--- src/rtl/gpio_uart_tx_pkg.sv ---
`timescale 1ns/1ps
`default_nettype none
// ============================================================================
// Module   : gpio_uart_tx_pkg
// Purpose  : Shared FSM state type, status bit map and defaults for gpio_uart_tx.
// Revision : 1.0 - initial release
// ============================================================================
package gpio_uart_tx_pkg;

    localparam int c_default_clks_per_bit = 16;
    localparam int c_bytes_per_word       = 4;
    localparam int c_bits_per_byte        = 8;

    // Bit positions inside the CPU-visible status word.
    localparam int c_stat_busy      = 0;
    localparam int c_stat_full      = 1;
    localparam int c_stat_empty     = 2;
    localparam int c_stat_count_lsb = 3;
    localparam int c_stat_count_msb = 5;
    localparam int c_stat_drop_lsb  = 8;
    localparam int c_stat_drop_msb  = 15;

    typedef enum logic [1:0] {
        S_IDLE  = 2'd0,
        S_START = 2'd1,
        S_DATA  = 2'd2,
        S_STOP  = 2'd3
    } tx_state_t;

endpackage : gpio_uart_tx_pkg
`default_nettype wire

--- src/rtl/gpio_uart_tx_fifo.sv ---
`timescale 1ns/1ps
`default_nettype none
// ============================================================================
// Module   : word_fifo
// Purpose  : Synchronous word FIFO; a push into a full FIFO is accepted only
//            when a pop happens on the same edge, otherwise it is reported.
// Revision : 1.0 - initial release
// ============================================================================
module word_fifo
    import gpio_uart_tx_pkg::*;
#(
    parameter int DEPTH = 4,
    parameter int WIDTH = 32,
    parameter int AW    = (DEPTH > 1) ? $clog2(DEPTH) : 1,
    parameter int CW    = $clog2(DEPTH + 1)
) (
    input  logic             clk,
    input  logic             rst,
    input  logic             i_push,
    input  logic             i_pop,
    input  logic [WIDTH-1:0] i_data,
    output logic [WIDTH-1:0] o_data,
    output logic             o_full,
    output logic             o_empty,
    output logic [CW-1:0]    o_count,
    output logic             o_drop
);

    localparam logic [AW-1:0] c_ptr_last = AW'(DEPTH - 1);
    localparam logic [CW-1:0] c_count_max = CW'(DEPTH);

    logic [WIDTH-1:0] r_mem [DEPTH];
    logic [AW-1:0]    r_wr_ptr;
    logic [AW-1:0]    r_rd_ptr;
    logic [CW-1:0]    r_count;

    logic w_full;
    logic w_empty;
    logic w_wr_en;
    logic w_rd_en;

    assign w_full  = (r_count == c_count_max);
    assign w_empty = (r_count == '0);
    assign w_rd_en = i_pop && !w_empty;
    // The slot freed by a same-edge pop makes room for the incoming word.
    assign w_wr_en = i_push && (!w_full || w_rd_en);

    always_ff @(posedge clk) begin
        if (w_wr_en) begin
            r_mem[r_wr_ptr] <= i_data;
        end
    end

    always_ff @(posedge clk or posedge rst) begin
        if (rst) begin
            r_wr_ptr <= '0;
            r_rd_ptr <= '0;
            r_count  <= '0;
        end else begin
            if (w_wr_en) begin
                r_wr_ptr <= (r_wr_ptr == c_ptr_last) ? '0 : r_wr_ptr + 1'b1;
            end
            if (w_rd_en) begin
                r_rd_ptr <= (r_rd_ptr == c_ptr_last) ? '0 : r_rd_ptr + 1'b1;
            end
            case ({w_wr_en, w_rd_en})
                2'b10:   r_count <= r_count + 1'b1;
                2'b01:   r_count <= r_count - 1'b1;
                default: r_count <= r_count;
            endcase
        end
    end

    assign o_data  = r_mem[r_rd_ptr];
    assign o_full  = w_full;
    assign o_empty = w_empty;
    assign o_count = r_count;
    assign o_drop  = i_push && w_full && !w_rd_en;

endmodule : word_fifo
`default_nettype wire

--- src/rtl/gpio_uart_tx.sv ---
`timescale 1ns/1ps
`default_nettype none
// ============================================================================
// Module   : gpio_uart_tx
// Purpose  : Captures changes of a CPU GPIO word, buffers them and sends each
//            word as four 8N1 UART bytes, low byte first.
// Revision : 1.0 - initial release
// ============================================================================
module gpio_uart_tx
    import gpio_uart_tx_pkg::*;
#(
    parameter int CLKS_PER_BIT = c_default_clks_per_bit,
    parameter int FIFO_DEPTH   = 4
) (
    input  logic        clk,
    input  logic        rst,
    input  logic [31:0] gpio_word,
    output logic        tx,
    output logic [31:0] status
);

    localparam int CNT_W   = $clog2(CLKS_PER_BIT);
    localparam int FCW     = $clog2(FIFO_DEPTH + 1);
    localparam int STAT_CW = c_stat_count_msb - c_stat_count_lsb + 1;

    localparam logic [CNT_W-1:0] c_bit_last  = CNT_W'(CLKS_PER_BIT - 1);
    localparam logic [2:0]       c_data_last = 3'(c_bits_per_byte - 1);
    localparam logic [1:0]       c_byte_last = 2'(c_bytes_per_word - 1);

    tx_state_t        r_state;
    logic [31:0]      r_prev_word;
    logic [31:0]      r_shift;
    logic [1:0]       r_byte_idx;
    logic [2:0]       r_bit_idx;
    logic [CNT_W-1:0] r_bit_cnt;
    logic             r_tx;
    logic [7:0]       r_drop_cnt;

    logic             w_change;
    logic             w_pop;
    logic             w_bit_done;
    logic [31:0]      w_fifo_data;
    logic             w_fifo_full;
    logic             w_fifo_empty;
    logic [FCW-1:0]   w_fifo_count;
    logic             w_fifo_drop;

    assign w_change   = (gpio_word != r_prev_word);
    assign w_pop      = (r_state == S_IDLE) && !w_fifo_empty;
    assign w_bit_done = (r_bit_cnt == c_bit_last);

    word_fifo #(
        .DEPTH (FIFO_DEPTH),
        .WIDTH (32)
    ) u_fifo (
        .clk     (clk),
        .rst     (rst),
        .i_push  (w_change),
        .i_pop   (w_pop),
        .i_data  (gpio_word),
        .o_data  (w_fifo_data),
        .o_full  (w_fifo_full),
        .o_empty (w_fifo_empty),
        .o_count (w_fifo_count),
        .o_drop  (w_fifo_drop)
    );

    always_ff @(posedge clk or posedge rst) begin
        if (rst) begin
            r_prev_word <= '0;
        end else if (w_change) begin
            r_prev_word <= gpio_word;
        end
    end

    always_ff @(posedge clk or posedge rst) begin
        if (rst) begin
            r_drop_cnt <= '0;
        end else if (w_fifo_drop && (r_drop_cnt != 8'hFF)) begin
            r_drop_cnt <= r_drop_cnt + 1'b1;
        end
    end

    // tx is registered and loaded one edge ahead, so each line level lines up
    // exactly with the state that owns it.
    always_ff @(posedge clk or posedge rst) begin
        if (rst) begin
            r_state    <= S_IDLE;
            r_shift    <= '0;
            r_byte_idx <= '0;
            r_bit_idx  <= '0;
            r_bit_cnt  <= '0;
            r_tx       <= 1'b1;
        end else begin
            case (r_state)
                S_IDLE: begin
                    r_tx <= 1'b1;
                    if (w_pop) begin
                        r_shift    <= w_fifo_data;
                        r_byte_idx <= '0;
                        r_bit_idx  <= '0;
                        r_bit_cnt  <= '0;
                        r_tx       <= 1'b0;
                        r_state    <= S_START;
                    end
                end
                S_START: begin
                    if (w_bit_done) begin
                        r_bit_cnt <= '0;
                        r_tx      <= r_shift[0];
                        r_state   <= S_DATA;
                    end else begin
                        r_bit_cnt <= r_bit_cnt + 1'b1;
                    end
                end
                S_DATA: begin
                    if (w_bit_done) begin
                        r_bit_cnt <= '0;
                        r_shift   <= {1'b0, r_shift[31:1]};
                        if (r_bit_idx == c_data_last) begin
                            r_bit_idx <= '0;
                            r_tx      <= 1'b1;
                            r_state   <= S_STOP;
                        end else begin
                            r_bit_idx <= r_bit_idx + 1'b1;
                            r_tx      <= r_shift[1];
                        end
                    end else begin
                        r_bit_cnt <= r_bit_cnt + 1'b1;
                    end
                end
                S_STOP: begin
                    if (w_bit_done) begin
                        r_bit_cnt <= '0;
                        if (r_byte_idx == c_byte_last) begin
                            r_tx    <= 1'b1;
                            r_state <= S_IDLE;
                        end else begin
                            r_byte_idx <= r_byte_idx + 1'b1;
                            r_tx       <= 1'b0;
                            r_state    <= S_START;
                        end
                    end else begin
                        r_bit_cnt <= r_bit_cnt + 1'b1;
                    end
                end
                default: begin
                    r_state <= S_IDLE;
                    r_tx    <= 1'b1;
                end
            endcase
        end
    end

    always_comb begin
        status = '0;
        status[c_stat_busy]  = (r_state != S_IDLE);
        status[c_stat_full]  = w_fifo_full;
        status[c_stat_empty] = w_fifo_empty;
        status[c_stat_count_msb:c_stat_count_lsb] = STAT_CW'(w_fifo_count);
        status[c_stat_drop_msb:c_stat_drop_lsb]   = r_drop_cnt;
    end

    assign tx = r_tx;

endmodule : gpio_uart_tx
`default_nettype wire

--- config.mk ---
export PLATFORM = asap7
export DESIGN_NAME = gpio_uart_tx
export DESIGN_NICKNAME = d
export VERILOG_FILES = /design/src/rtl/gpio_uart_tx_pkg.sv /design/src/rtl/gpio_uart_tx_fifo.sv /design/src/rtl/gpio_uart_tx.sv
export SDC_FILE = /design/constraint.sdc
export NUM_CORES = 1
export LEC_CHECK = 0
export BUFFER_PORTS_ARGS = -buffer_cell BUFx4_ASAP7_75t_R
export CORE_UTILIZATION = 55
export CORNER = BC
export CTS_BUF_LIST = BUFx4_ASAP7_75t_R
export DETAILED_ROUTE_END_ITERATION = 7
export MAX_ROUTING_LAYER = M5
export PLACE_DENSITY = 0.85
export REMOVE_ABC_BUFFERS = 1
export SYNTH_ARGS = -nofsm -noshare
export SYNTH_HDL_FRONTEND = slang
export SYNTH_SLANG_ARGS = --single-unit
--- constraint.sdc ---
# times in ps, capacitances in fF
create_clock -name clk -period 450 [get_ports clk]
set_input_delay 45 -clock clk [delete_from_list [all_inputs] [get_ports clk]]
set_output_delay 45 -clock clk [all_outputs]
set_load 0.5 [all_outputs]
* Word level (Yosys, flattened, before mapping)
Memories as Yosys holds them, arrays and structs flattened.
Index checks and enable logic that the tools add are counted.
** Operators by class
- $add $sub $neg :: 8
- Muxes and demuxes :: 33
- Eq/ne operators :: 19
- Reduce and logical (&&, ||, !) cells :: 21
** Operators by type and width (number)
- 32-bit two-way mux :: 2
- 32-bit case mux with 2 select lines :: 1
- 32-bit != test :: 1
- 2-bit two-way mux :: 10
- 2-bit == test, second input constant :: 6
- 3-bit case mux with 2 select lines :: 2
- 2-bit != test, second input constant :: 5
- 1-bit two-way mux :: 9
- 3-bit two-way mux :: 3
- 8-bit by 1-bit adder with 8-bit output, second input constant :: 1
- 4-bit two-way mux :: 2
- 8-bit != test, second input constant :: 1
- 2-bit case mux with 4 select lines :: 1
- 4-bit case mux with 2 select lines :: 1
- 2-bit nonzero test :: 4
- 2-bit by 1-bit adder with 2-bit output, second input constant :: 3
- 3-bit by 1-bit adder with 3-bit output, second input constant :: 2
- 3-bit == test, second input constant :: 2
- 1-bit logical AND :: 6
- 3-bit AND reduction :: 2
- 5-bit AND reduction :: 1
- 4-bit by 1-bit adder with 4-bit output, second input constant :: 1
- 2-bit by 1-bit == test with 1-bit output, second input constant :: 2
- 4-bit == test, second input constant :: 1
- other kinds (10) :: 12
** Word-level totals
- Flip-flop bits (word level) :: 91
- Bits in writable memories :: 128
- Memories kept :: 1
- Output and inout bits :: 33
- Word-level logic and storage cells :: 93
- Bits of input ports :: 34
** Memories
- u_fifo.r_mem :: depth 4, width 32, read ports 1, clocked after memory_dff 0, wr ports 1, line gpio_uart_tx_fifo.sv:32 : logic [WIDTH-1:0] r_mem [DEPTH];

* Longest topological paths before layout
Gate-level depths: netlist (run 1).
- Depth after elaboration :: 8
- Gate-level depth with buffers :: 9
- Depth with buffers taken out :: 7

* Cells and area by module
A second synthesis (run 1) with hierarchy kept.
** Unflattened totals
- Cell total of the unflattened synthesis :: 1102
- Area, all modules :: 152.303 um^2
** By module, submodules not included
- word_fifo :: instances 1, seq. area each 39.978 um^2, area an instance 91.402 um^2, cells each 718
- gpio_uart_tx :: instances 1, seq. area each 31.843 um^2, area an instance 60.901 um^2, cells each 384

* Worst setup path after synthesis (run 1)
OpenSTA, ideal clock, no wires.
- Kind :: input to register
- From :: input gpio_word[4]
- To :: memory u_fifo.r_mem[3][1]
- Library setup time :: 15.0 ps
- Setup slack :: 199.4 ps
- Buffers on the path :: 2
- Cell stages on the path :: 8
- Arrival time :: 235.5 ps
- Required time :: 435.0 ps
- Path through :: XNOR2x2 OR4x1 OR4x1 OR4x1 BUFx6f NAND3x2 BUFx6f OA21x2
** On the way
- Cells in the longest elaborated chain, start to end :: 4
** RTL lines
- from (decl) :: line gpio_uart_tx.sv:17 : input logic [31:0] gpio_word,
- 32-bit != test :: line gpio_uart_tx.sv:48 : assign w_change = (gpio_word != r_prev_word);
- 1-bit logical AND :: line gpio_uart_tx_fifo.sv:46 : assign w_wr_en = i_push && (!w_full || w_rd_en);
- 1-bit two-way mux :: line gpio_uart_tx_fifo.sv:49 : if (w_wr_en) begin
- 1-bit two-way mux (implied by the code) :: line gpio_uart_tx_fifo.sv:50 : r_mem[r_wr_ptr] <= i_data;
- to (decl) :: line gpio_uart_tx_fifo.sv:32
Every way passes these cells.

* Worst setup path after layout (run 1)
- From :: register r_prev_word[1]
- To :: memory u_fifo.r_mem[2][29]
** On the way
- Cells in the longest elaborated chain, start to end :: 4
** RTL lines
- from (decl) :: line gpio_uart_tx.sv:31 : logic [31:0] r_prev_word;
- from (signal assigned) :: line gpio_uart_tx.sv:72 : r_prev_word <= gpio_word;
- 32-bit != test :: line gpio_uart_tx.sv:48
- 1-bit logical AND :: line gpio_uart_tx_fifo.sv:46
- 1-bit two-way mux :: line gpio_uart_tx_fifo.sv:49
- 1-bit two-way mux (implied by the code) :: line gpio_uart_tx_fifo.sv:50
Every way passes these cells.

==> metrics.md, run 1 <==
| Metric | Value |
|---|---|
| Post-layout nets | 1275 |
| Final period util | 73.2% |
| Die height | 18.6 µm |
| Worst setup margin | 121 ps |
| Crit end category | flip-flop |
| Required time of the critical path | 509 ps |
| Netlist Area Pre-Place | 152 µm² |
| Chip width | 18.6 µm |
| Clk sink count | 219 |
| Routed WL | 2660 µm |
| Diode count | 0 |
| Slew headroom | between 10% and 20% |
| Highest Clock Rate | about 3 GHz |
| DRC | 0 |
| Most frequent cells in the layout | NAND2x1 (138), OA21x2 (134), DFFHQNx1 (128) |
| Global route overflow | 0 |
| # rows | 61 |
| Clk buf depth | 3 |
| Reg-to-reg startpoint | r_prev_word[1]$_DFFE_PP0P_ |
| Cell variety after synth | 30 |
| CTS tree | built |
| Worst min path class | input port to flip-flop |
| Final hold violation count | 0 |
| Skew-Pair Late Insertion Delay | slightly below 70 ps |
| Crit. Startpoint | r_prev_word[1]$_DFFE_PP0P_ |
| Fraction of layout cells with a size suffix above 1 | 38.1% |
| Avg Cell Area, Syn | 0.140 µm² |
| Yosys reg bits | 219 |
| Initial core utilization | between 50% and 60% |
| CTS root buf | BUFx4 |
| CTS resizes | 0 |
| Core Region | 273 µm² |
| Crit path to | u_fifo.r_mem[2][29]$_DFFE_PP_ |
| Post-Synthesis Cells | 1087 |
| Worst r2r path cells | 8 |
| Setup violations, final | 0 |
| Final ANT Viol Nets | 0 |
| Pins Over Slew Limit | 0 |
| Port Buffers | between 40 and 50 |
| Wire per inst | roughly 1.9 µm |
| Fillers | 1338 |
| Dpl hpwl | 1650 µm |
| Commonest non-fill, non-tap cell in the layout | NAND2x1 |
| Reg2Reg Setup Slack | 121 ps |
| I/O pins | 67 |
| Gr usage total | between 10% and 20% |
| VDD IR max | 0.00509 V |
| M2 WL | 1000 µm |
| Critical Path AT | 388 ps |
| Crit Path Max Fanout | 34 |
| Post-layout minimum cycle time | roughly 330 ps |
| Status | complete, no violations |
| Worst reg2reg endpoint | u_fifo.r_mem[2][29]$_DFFE_PP_ |
| H-tree depth | 2 |
| MaxCap Viol Count | 0 |
| Seq/Total Area, Yosys | 47.3% |
| Finished Cell Area | 168 µm² |
| Gpl congestion | 0.614 |
| Crit Path Class | flip-flop to flip-flop |
| Largest net degree at the start of global routing | between 90 and 100 |
| Unrepaired setup endpoints after global routing | no |
| Area grow syn2layout | 10.6% |
| M3 wire length | 1300 µm |
| Pre-CTS WS | slightly above 100 ps |
| TritonCTS Buffers | 37 |
| Power Total | 0.00159 W |
| Leakage | 105 nW |
| Slew of the pin with the lowest slew margin | 265 ps |
| Pwr/cell area | 9480 nW/µm² |
| Number of setup buffers added after CTS | 0 |
| Clock-pin slew on the worst setup and hold paths | approximately 14 ps |
| Fin Hold WS | between 8 and 9 ps |
| Main flop type after synthesis | DFFHQNx1 |
| Starting DRT DRC Count | 278 |
| Die area | 347 µm² |
| Number of global-route vias before repair | 9042 |
| Via count | a little under 10000 |
| Routed vias/inst | 6.96 |
| Warnings, synthesis | 1 |
| DR pass1 iterations | 4 |
| Final Skew | 4.82 ps |
| DP Area | 157 µm² |
| Async SR Flop Fraction | 41.6% |
| Global-route wire length before repair | 4330 µm |
| DR WL M4 | 284 µm |
| Critical Path Start Type | flip-flop |
logic make-up (layout without fill, tap and decap cells):
logic type                Yosys count  count (layout)  synth area share [%]
DFF                               219             219                  47.3
buffers and inverters             212             286                  9.08
AOI/OAI and AO/OA                 352             352                  23.7
and+or+nand+nor                   258             258                  15.2
other                               2             109                0.0576
xor gates and xnor gates           44              44                  4.66
worst max-delay path, stage by stage (launching register included):
cell and delay [ps]:
DFFASRHQNx1 42, XNOR2x2 26, OR4x1 31, OR4x1 28, OR4x1 56, BUFx3 36
NAND2x2 15, BUFx3 34, OA21x2 29
stage by stage:
stage / TNS [ps] / cells / util (%)
2_1_floorplan: -618 / 1074 / -
3_3_place_gp: 0 / 1260 / 57.5
3_5_place_dp: 0 / 1260 / 57.5
4_1_cts: 0 / 1390 / 61.5
5_1_grt: 0 / 1390 / 61.5
6_report: 0 / 1390 / 61.5
cell usage after synthesis, drive strengths merged (2+ instances only):
cell type | n | share of area (%)
NAND2 | 140 | 8.1
OA21 | 134 | 9.0
DFFHQN | 128 | 25
BUF | 120 | 6.4
AO21 | 108 | 6.2
INV | 92 | 2.7
DFFASRHQN | 91 | 23
OA211 | 67 | 5.1
XNOR2 | 44 | 4.7
AND2 | 40 | 2.3
NOR2 | 35 | 2.0
AOI21 | 34 | 2.6
OR3 | 17 | 0.98
OR4 | 12 | 0.81
OAI21 | 8 | 0.61
AND3 | 7 | 0.40
OR2 | 3 | 0.17
OR5 | 2 | 0.15
worst min path at each step:
stage                     slack, ps                      start                          end  cells past startpoint
final                             9               gpio_word[8]   r_prev_word[8]$_DFFE_PP0P_                      3
after global routing              4              gpio_word[13]  r_prev_word[13]$_DFFE_PP0P_                      3
after detailed placement         42  r_drop_cnt[7]$_DFFE_PP0P_    r_drop_cnt[7]$_DFFE_PP0P_                      1
after CTS                         6              gpio_word[26]  r_prev_word[26]$_DFFE_PP0P_                      3
after global placement           41  r_drop_cnt[7]$_DFFE_PP0P_    r_drop_cnt[7]$_DFFE_PP0P_                      1
after floorplan                  35               gpio_word[0]   r_prev_word[0]$_DFFE_PP0P_                      0
power by group:
part / leakage [nW] / total [W] / switching [W] / internal (W)
Clock: 4.63 / 0.000572 / 0.000263 / 0.000308
Sequential: 28.5 / 0.000796 / 0.0000390 / 0.000757
Combinational: 71.7 / 0.000224 / 0.0000804 / 0.000144
Total: 105 / 0.00159 / 0.000383 / 0.00121
routing by layer:
| metal | track usage [%] | up-vias | part of all wire [%] |
|---|---|---|---|
| M6 | - | 0 | 0 |
| M3 | 19.1 | 543 | 49 |
| M4 | 2.19 | 87 | 11 |
| M1 | - | 3746 | - |
| M7 | - | - | 0 |
| M5 | 2.11 | 0 | 2.7 |
| M2 | 22.8 | 5295 | 38 |
flip-flops by register name, summed over array words and instances (netlist names), 3 cells and up:
name	count
u_fifo.r_mem	128
r_shift	32
r_bit_idx	3
r_prev_word	32
r_drop_cnt	8
u_fifo.o_count	3
r_bit_cnt	4
final cells by class:
cell class | count | area, µm² | area share, %
tap | 122 | 3.56 | 2.12
clock inverter | 8 | 0.423 | 0.252
tie | 109 | 4.77 | 2.84
sequential | 219 | 71.8 | 42.8
inverter | 92 | 4.05 | 2.41
clock buffer | 58 | 5.92 | 3.52
timing repair buffer | 128 | 11.3 | 6.70
multi-input combinational | 654 | 66.2 | 39.4
repair_timing:
action / CTS / global route
hold endpoints to repair: 129 / 0
setup endpoints to repair: 0 / 0
hold buffers: 64 / 0
No activity file was read; power rests on OpenSTA's default activity.
==> run 2: changes to the inputs <==
--- a/config.mk
+++ b/config.mk
@@ -5,6 +5,7 @@
 export SDC_FILE = /design/constraint.sdc
 export NUM_CORES = 1
 export LEC_CHECK = 0
+export ABC_AREA = 1
 export BUFFER_PORTS_ARGS = -buffer_cell BUFx4_ASAP7_75t_R
 export CORE_UTILIZATION = 55
 export CORNER = BC
==> constraint.sdc (replaced) <==
# times in ps, capacitances in fF
create_clock -name clk -period 316 [get_ports clk]
set_input_delay 31.6 -clock clk [delete_from_list [all_inputs] [get_ports clk]]
set_output_delay 31.6 -clock clk [all_outputs]
set_load 0.5 [all_outputs]
==> run 2 against run 1 <==
  * Clock power is 52% higher
  * Die area rose by 8.0%
  * Via count grew 2.5%
  * Final cell count grew 2.3%
  * Power increased by 47%
  * Critical path depth grew 3
  * Hold slack worse by 8.0 ps
  * Worst setup slack worse by 75 ps
  * Synthesized area is 9.0% higher
  * Combinational power increased by 18%
  * Sequential share of layout area down 2.9 points
  * Critical path type unchanged
  * Critical endpoint is now u_fifo.r_mem[1][9]$_DFFE_PP_
  * Largest power group unchanged
==> metrics.md, run 2 <==
| Metric | Value |
|---|---|
| Regs by FF count | u_fifo.r_mem (128), r_prev_word (32), r_shift (32) |
| Setup violations, final | 0 (unchanged) |
| Largest Register | u_fifo.r_mem |
| Die area | 374 µm² (+8.0%) |
| Cell chain of the critical path | XOR2x1 > NAND2x1 > NOR2x1 > NAND2x1 > NOR2x1 > AOI21x1 > NAND2x2 > NOR2x2 > BUFx6f > NAND2x2 > OAI21x1 |
| Netlist Area Pre-Place | 165 µm² (+9.0%) |
| Initial core utilization | 56.3% (+0.67 points) |
| Synth area leaders | DFFHQNx1 (23%), DFFASRHQNx1 (21%), OAI21x1 (9.4%), AO21x1 (8.9%), NAND2x1 (6.4%) |
| Area leader, netlist | DFFHQNx1 |
| Crit path buf inv count | 1 (-1) |
| Gr usage total | 12.4% (+0.063 points) |
| CTS root buf | BUFx4 |
| Core Region | 294 µm² (+7.7%) |
| VDD IR max | 0.00427 V (-16%) |
| Main flop type after synthesis | DFFHQNx1 |
| Post-layout nets | 1302 (+2.1%) |
| Avg Cell Area, Syn | 0.151 µm² (+8.0%) |
| Number of global-route vias before repair | 9359 (+3.5%) |
| Top cell type's share of synthesized area | 22.6% (-2.0 points) |
| Crit Path Class | flip-flop to flip-flop |
| Crit Path Max Fanout | 14 (-59%) |
| Port Buffers | 48 (unchanged) |
| Starting DRT DRC Count | 173 (-38%) |
| Commonest non-fill, non-tap cell in the layout | AO21x1 |
| Largest net degree at the start of global routing | 67 (-31%) |
| Number of setup buffers added after CTS | 0 (unchanged) |
| Post-layout minimum cycle time | 271 ps (-58.7 ps) |
| Warnings, synthesis | 1 (unchanged) |
| Wire per inst | 2.00 µm (+4.1%) |
| Leakage | 114 nW (+8.5%) |
| # rows | 63 (+3.3%) |
| DP Area | 167 µm² (+6.3%) |
| Critical Path AT | 326 ps (-63 ps) |
| Power Total | 0.00235 W (+47%) |
| Skew-Pair Late Insertion Delay | 69 ps (about the same) |
| Delay-heaviest family, CP | simple AND/OR/NAND/NOR gates |
| TNS Setup | 0 ps (unchanged) |
| Global-route wire length before repair | 4620 µm (+6.8%) |
| Crit end category | flip-flop |
| Final period util | 85.7% (+12 points) |
| CTS resizes | 0 (unchanged) |
| Yosys reg bits | 219 (unchanged) |
| Area grow syn2layout | 8.94% |
| Die height | 19.3 µm (+3.9%) |
| Global route overflow | 0 (unchanged) |
| Gpl congestion | 0.602 (-1.9%) |
| Post-synth top cells | AO21x1 (169), OAI21x1 (133), DFFHQNx1 (128), NAND2x1 (121), DFFASRHQNx1 (91) |
| Post-Synthesis Cells | 1097 (+0.92%) |
| Finished Cell Area | 180 µm² (+7.3%) |
| Highest Clock Rate | 3.69 GHz (+22%) |
| Fraction of layout cells with a size suffix above 1 | 30.8% (-7.3 points) |
| Required time of the critical path | 371 ps (-138 ps) |
| Routed WL | 2840 µm (+6.5%) |
| Max reg flops | 128 (unchanged) |
| Cell with the most instances after synthesis | AO21x1 |
| I/O pins | 67 (unchanged) |
| TritonCTS Buffers | 38 (+2.7%) |
| Worst min path class | input port to asynchronous set/reset pin |
| Critical Path Start Type | flip-flop |
| Slew of the pin with the lowest slew margin | 130 ps (-135 ps) |
| H-tree depth | 2 (unchanged) |
| Status | complete, no violations |
| Pins Over Slew Limit | 0 (unchanged) |
| DRC | 0 (unchanged) |
| Util after Layout | 61.3% (-0.19 points) |
| Unrepaired setup endpoints after global routing | no |
| Final Skew | 5.57 ps (+0.742 ps) |
| Clk buf depth | 3 (unchanged) |
| Cell variety after synth | 31 (+3.3%) |
| Routed vias/inst | 6.97 (+0.20%) |
| Dpl hpwl | 1810 µm (+9.6%) |
| Final hold violation count | 0 (unchanged) |
| Slowest CP cell | DFFASRHQNx1 |
| CTS tree | built |
| Hold-fix buffers, CTS | 90 (+41%) |
| Async SR Flop Fraction | 41.6% (unchanged) |
| Seq/Total Area, Yosys | 43.4% (-3.9 points) |
| Chip width | 19.3 µm (+3.9%) |
| DR pass1 iterations | 4 (unchanged) |
| Slew headroom | 59.4% (+42 points) |
| Slowest stage delay, CP | 49 ps (-8 ps) |
| Via count | 9913 (+2.5%) |
| Pwr/cell area | 13000 nW/µm² (+37%) |
| Final ANT Viol Nets | 0 (unchanged) |
| Most frequent cells in the layout | AO21x1 (169), OAI21x1 (133), DFFHQNx1 (128) |
| Fin Hold WS | 0.812 ps (-7.95 ps) |
| MaxCap Viol Count | 0 (unchanged) |
| Diode count | 0 (unchanged) |
| Clk sink count | 219 (unchanged) |
| Clock-pin slew on the worst setup and hold paths | 14 ps (about the same) |
-- run 2: changes by cell type after synthesis, moves of 18 or more --
cell and change:
BUFx2 -21, BUFx6f +19, XOR2x2 +27, AOI22x1 +33, AND2x2 -33, INVx1 -55
OAI21x1 +125, AOI21x1 -32, OA21x2 -97, AO21x1 +61, OA211x2 -66, NAND2x2 +55
XOR2x1 +18
-- run 2: path summary, 6_finish.rpt --
path                                               startpoint                             to  slack [ps]  depth (start not counted)
worst min-delay path                                      rst      r_drop_cnt[1]$_DFFE_PP0P_         0.8                          3
worst max register to register    r_prev_word[19]$_DFFE_PP0P_   u_fifo.r_mem[1][9]$_DFFE_PP_          45                         11
worst min register to register  u_fifo.r_mem[3][17]$_DFFE_PP_  u_fifo.r_mem[3][17]$_DFFE_PP_          34                          1
max in group asynchronous                                 rst        r_shift[16]$_DFFE_PP0P_         232                          4
worst max-delay path              r_prev_word[19]$_DFFE_PP0P_   u_fifo.r_mem[1][9]$_DFFE_PP_          45                         11
min in group clk                                 gpio_word[3]   u_fifo.r_mem[3][3]$_DFFE_PP_           3                          4
-- run 2: logic make-up (layout without fill, tap and decap cells) --
kind of cell | count (synthesis) | count (layout) | synth area share [%]
buf+inv | 178 | 270 | 10.0
flops | 219 | 219 | 43.4
xor+xnor | 75 | 75 | 7.43
other cells | 2 | 109 | 0.0529
compound gates | 379 | 379 | 24.0
simple gates | 244 | 244 | 15.1
-- run 2: where the power goes --
group	switching [W]	total, W	internal, W
logic	0.000124	0.000265	0.000141
registers	0.0000929	0.00121	0.00112
clock network	0.000377	0.000870	0.000493
total	0.000595	0.00235	0.00175
-- run 2: worst register-to-register path: stages, from the launching register on --
cell         delay (ps)
DFFASRHQNx1          49
XOR2x1               23
NAND2x1              12
NOR2x1               13
NAND2x1              14
NOR2x1               12
AOI21x1              26
NAND2x2              19
NOR2x2               35
BUFx6f               28
NAND2x2              20
OAI21x1               6
-- run 2: cell type report --
cell class              count  area, µm²
multi-input cells         698       77.1
clock buffers              66       6.74
fillers                  1431        114
well taps                 126       3.67
clock inverters             2      0.117
tie cells                 109       4.77
repair buffers            166       14.5
inverters                  36       1.59
flip-flops and latches    219       71.8
-- run 2: through the flow --
| step | std cells | worst slack (ps) |
|---|---|---|
| 2_1_floorplan | 1062 | -113 |
| 3_3_place_gp | 1263 | 44.8 |
| 6_report | 1422 | 45.2 |
| 4_1_cts | 1421 | 45.9 |
| 3_5_place_dp | 1263 | 42.0 |
| 5_1_grt | 1422 | 36.8 |
-- run 2: routing by layer --
layer | vias up | GRT usage [%] | wire length [µm] | share of wire (%)
M1 | 3777 | - | - | -
M2 | 5472 | 22.4 | 1040 | 37
M3 | 583 | 19.8 | 1430 | 50
M4 | 81 | 1.93 | 292 | 10
M5 | 0 | 2.06 | 74 | 2.6
M6 | 0 | - | 0 | 0
M7 | - | - | 0 | 0
==> run 3: changes to the inputs <==
--- a/config.mk
+++ b/config.mk
@@ -12,7 +12,7 @@
 export CTS_BUF_LIST = BUFx4_ASAP7_75t_R
 export DETAILED_ROUTE_END_ITERATION = 7
 export MAX_ROUTING_LAYER = M5
-export PLACE_DENSITY = 0.85
+export PLACE_DENSITY_LB_ADDON = 0.05
 export REMOVE_ABC_BUFFERS = 1
 export SYNTH_ARGS = -nofsm -noshare
 export SYNTH_HDL_FRONTEND = slang
==> run 3 against run 2 <==
  * Combinational power about the same
  * Worst setup slack worse by 1.5 ps
  * Hold slack improved by 1.7 ps
  * Die area unchanged
  * Critical path depth shrank 1
  * Sequential share of layout area down 0.084 points
  * Largest power group unchanged
  * Clock power grew 1%
  * Global-route usage is 0.15 points higher
  * Sequential cell count is the same
  * Routed wire length up 2.0%
  * Power is 0.43% higher
==> metrics.md, run 3 (synthesized netlist as in run 2, its figures left out) <==
| Metric | Value |
|---|---|
| Wire per inst | 2.02 µm (+1.4%) |
| TNS Setup | 0 ps (unchanged) |
| Number of setup buffers added after CTS | 0 (unchanged) |
| Port Buffers | 48 (unchanged) |
| Hold-fix buffers, CTS | 94 (+4.4%) |
| Dpl hpwl | 1760 µm (-2.4%) |
| Routed vias/inst | 6.91 (-0.87%) |
| Initial core utilization | 56.3% (unchanged) |
| MaxCap Viol Count | 0 (unchanged) |
| Worst r2r path cells | 10 (-1) |
| Final hold violation count | 0 (unchanged) |
| Most frequent cells in the layout | AO21x1 (169), OAI21x1 (133), DFFHQNx1 (128) |
| Slowest stage delay, CP | 48 ps (about the same) |
| Crit end category | flip-flop |
| Global-route wire length before repair | 4610 µm (-0.35%) |
| Finished Layout Cells | 1430 (+0.56%) |
| Comb pwr share | 11.3% (about the same) |
| Area grow syn2layout | 9.17% |
| Worst min path class | input port to asynchronous set/reset pin |
| Fraction of layout cells with a size suffix above 1 | 31.2% (+0.42 points) |
| Critical Path Start Type | flip-flop |
| Reg2Reg Setup Slack | 44 ps (-2 ps) |
| Largest Register | u_fifo.r_mem |
| Pint | 0.00175 W (-0.33%) |
| Pins Over Slew Limit | 0 (unchanged) |
| Crit Path Max Fanout | 46 (+32) |
| Register area | 71.8 µm² (unchanged) |
| Clk buf depth | 3 (unchanged) |
| Cell mode on critical path | NAND2x1 |
| Unrepaired setup endpoints after global routing | no |
| VDD IR max | 0.00498 V (+16%) |
| Starting DRT DRC Count | 198 (+14%) |
| Crit path to | u_fifo.r_mem[2][15]$_DFFE_PP_ |
| I/O pins | 67 (unchanged) |
| Regs by FF count | u_fifo.r_mem (128), r_prev_word (32), r_shift (32) |
| Core Region | 294 µm² (unchanged) |
| Crit. Startpoint | r_prev_word[23]$_DFFE_PP0P_ |
| TritonCTS Buffers | 40 (+5.3%) |
| Clk network pwr share | 37.3% (+0.2 points) |
| # rows | 63 (unchanged) |
| Placed insts | 1261 (-0.16%) |
| Crit Path Class | flip-flop to flip-flop |
| Status | complete, no violations |
| DRC | 0 (unchanged) |
| Fin Hold WS | 2.52 ps (+1.71 ps) |
| Routed WL | 2890 µm (+2.0%) |
| Required time of the critical path | 370 ps (about the same) |
| Clock-pin slew on the worst setup and hold paths | 14 ps (about the same) |
| Gr usage total | 12.5% (+0.15 points) |
| Gpl congestion | 0.582 (-3.4%) |
| Skew-Pair Late Insertion Delay | 69 ps (about the same) |
| Worst setup margin | 43.7 ps (-1.55 ps) |
| Chip width | 19.3 µm (unchanged) |
| CTS root buf | BUFx4 |
| Max reg flops | 128 (unchanged) |
| Highest Clock Rate | 3.67 GHz (-0.57%) |
| Slew of the pin with the lowest slew margin | 164 ps (+34.1 ps) |
| Die height | 19.3 µm (unchanged) |
| Slew headroom | 48.8% (-11 points) |
| Diode count | 0 (unchanged) |
| Finished Cell Area | 181 µm² (+0.21%) |
| Sw Pwr | 0.000610 W (+2.7%) |
| Worst reg2reg endpoint | u_fifo.r_mem[2][15]$_DFFE_PP_ |
| Die area | 374 µm² (unchanged) |
| DR pass1 iterations | 3 (-1) |
| CTS resizes | 0 (unchanged) |
| Final ANT Viol Nets | 0 (unchanged) |
| CTS tree | built |
| Cell chain of the critical path | XOR2x1 > NAND2x1 > NOR2x1 > NAND2x1 > NOR2x1 > AOI21x1 > AND3x2 > BUFx6f > NAND2x1 > OAI21x1 |
| Seq pwr share | 51.4% (-0.3 points) |
| Fillers | 1588 (+11%) |
| Switching Share | 25.9% (+0.57 points) |
| Reg-to-reg startpoint | r_prev_word[23]$_DFFE_PP0P_ |
| Largest net degree at the start of global routing | 67 (unchanged) |
| Post-layout minimum cycle time | 272 ps (+1.55 ps) |
| Commonest non-fill, non-tap cell in the layout | AO21x1 |
| Global route overflow | 0 (unchanged) |
| Area of the multi-input gates | 77.1 µm² (unchanged) |
| Slowest CP cell | DFFASRHQNx1 |
| Final Skew | 4.34 ps (-1.23 ps) |
| Via count | 9882 (-0.31%) |
| H-tree depth | 2 (unchanged) |
| Final period util | 86.2% (+0.49 points) |
| Pre-CTS WS | 45.1 ps (+3.10 ps) |
| Post-layout nets | 1306 (+0.31%) |
| Clk sink count | 219 (unchanged) |
| Number of global-route vias before repair | 9144 (-2.3%) |
| DP Area | 167 µm² (-0.10%) |
| Critical Path AT | 326 ps (about the same) |
| Setup violations, final | 0 (unchanged) |
| Pwr/cell area | 13100 nW/µm² (+0.22%) |
| Leakage | 114 nW (+0.12%) |
==> run 3: cell count changes in the layout (fill, tap and decap cells not counted), sizes merged <==
cell | before | now
INV | 38 | 46
==> run 3: worst max-delay path: cells and delay by family, from the launching register on <==
family	cells	cell delay [ps]
xor+xnor	1	23
flops	1	48
buf+inv	1	27
simple gates	6	99
compound gates	2	33
==> run 3: worst min path at each step <==
stage | cells past startpoint | to | slack [ps] | start
after floorplan | 0 | r_prev_word[0]$_DFFE_PP0P_ | 22 | gpio_word[0]
after global placement | 1 | u_fifo.r_mem[2][16]$_DFFE_PP_ | 34 | u_fifo.r_mem[2][16]$_DFFE_PP_
after detailed placement | 1 | u_fifo.r_mem[1][18]$_DFFE_PP_ | 34 | u_fifo.r_mem[1][18]$_DFFE_PP_
after CTS | 3 | r_prev_word[31]$_DFFE_PP0P_ | 0.9 | gpio_word[31]
after global routing | 3 | r_prev_word[30]$_DFFE_PP0P_ | 0.8 | gpio_word[30]
final | 2 | u_fifo.o_count[0]$_DFFE_PP0P_ | 3 | rst
==> run 3: power groups by stage <==
stage	Sequential [W]	Combinational (W)	Clock, W
finish	0.00121	0.000267	0.000879
global route	0.00122	0.000281	0.000926
CTS	0.00121	0.000267	0.000890
detailed placement	0.00124	0.000241	0
global placement	0.00124	0.000238	0
floorplan	0.00123	0.000182	0
==> run 3: final cells by class <==
cell class	count	area share (%)
tie cells	109	2.64
well taps	126	2.03
clock buffers	64	3.62
repair buffers	168	8.11
clock inverters	10	0.323
inverters	36	0.880
multi-input cells	698	42.6
flip-flops and latches	219	39.8
==> run 3: stage by stage <==
step	utilization, %	total power (W)
finish	61.5	0.00236
detailed placement	56.7	0.00148
global placement	56.7	0.00148
floorplan	-	0.00142
global route	61.5	0.00243
CTS	61.4	0.00237
==> run 3: routing by layer <==
layer  wire, µm  GRT usage [%]
M2         1230           23.8
M3         1370           19.1
M4          226           2.03
M5           70           2.07
M6            0              -
M7            0              -
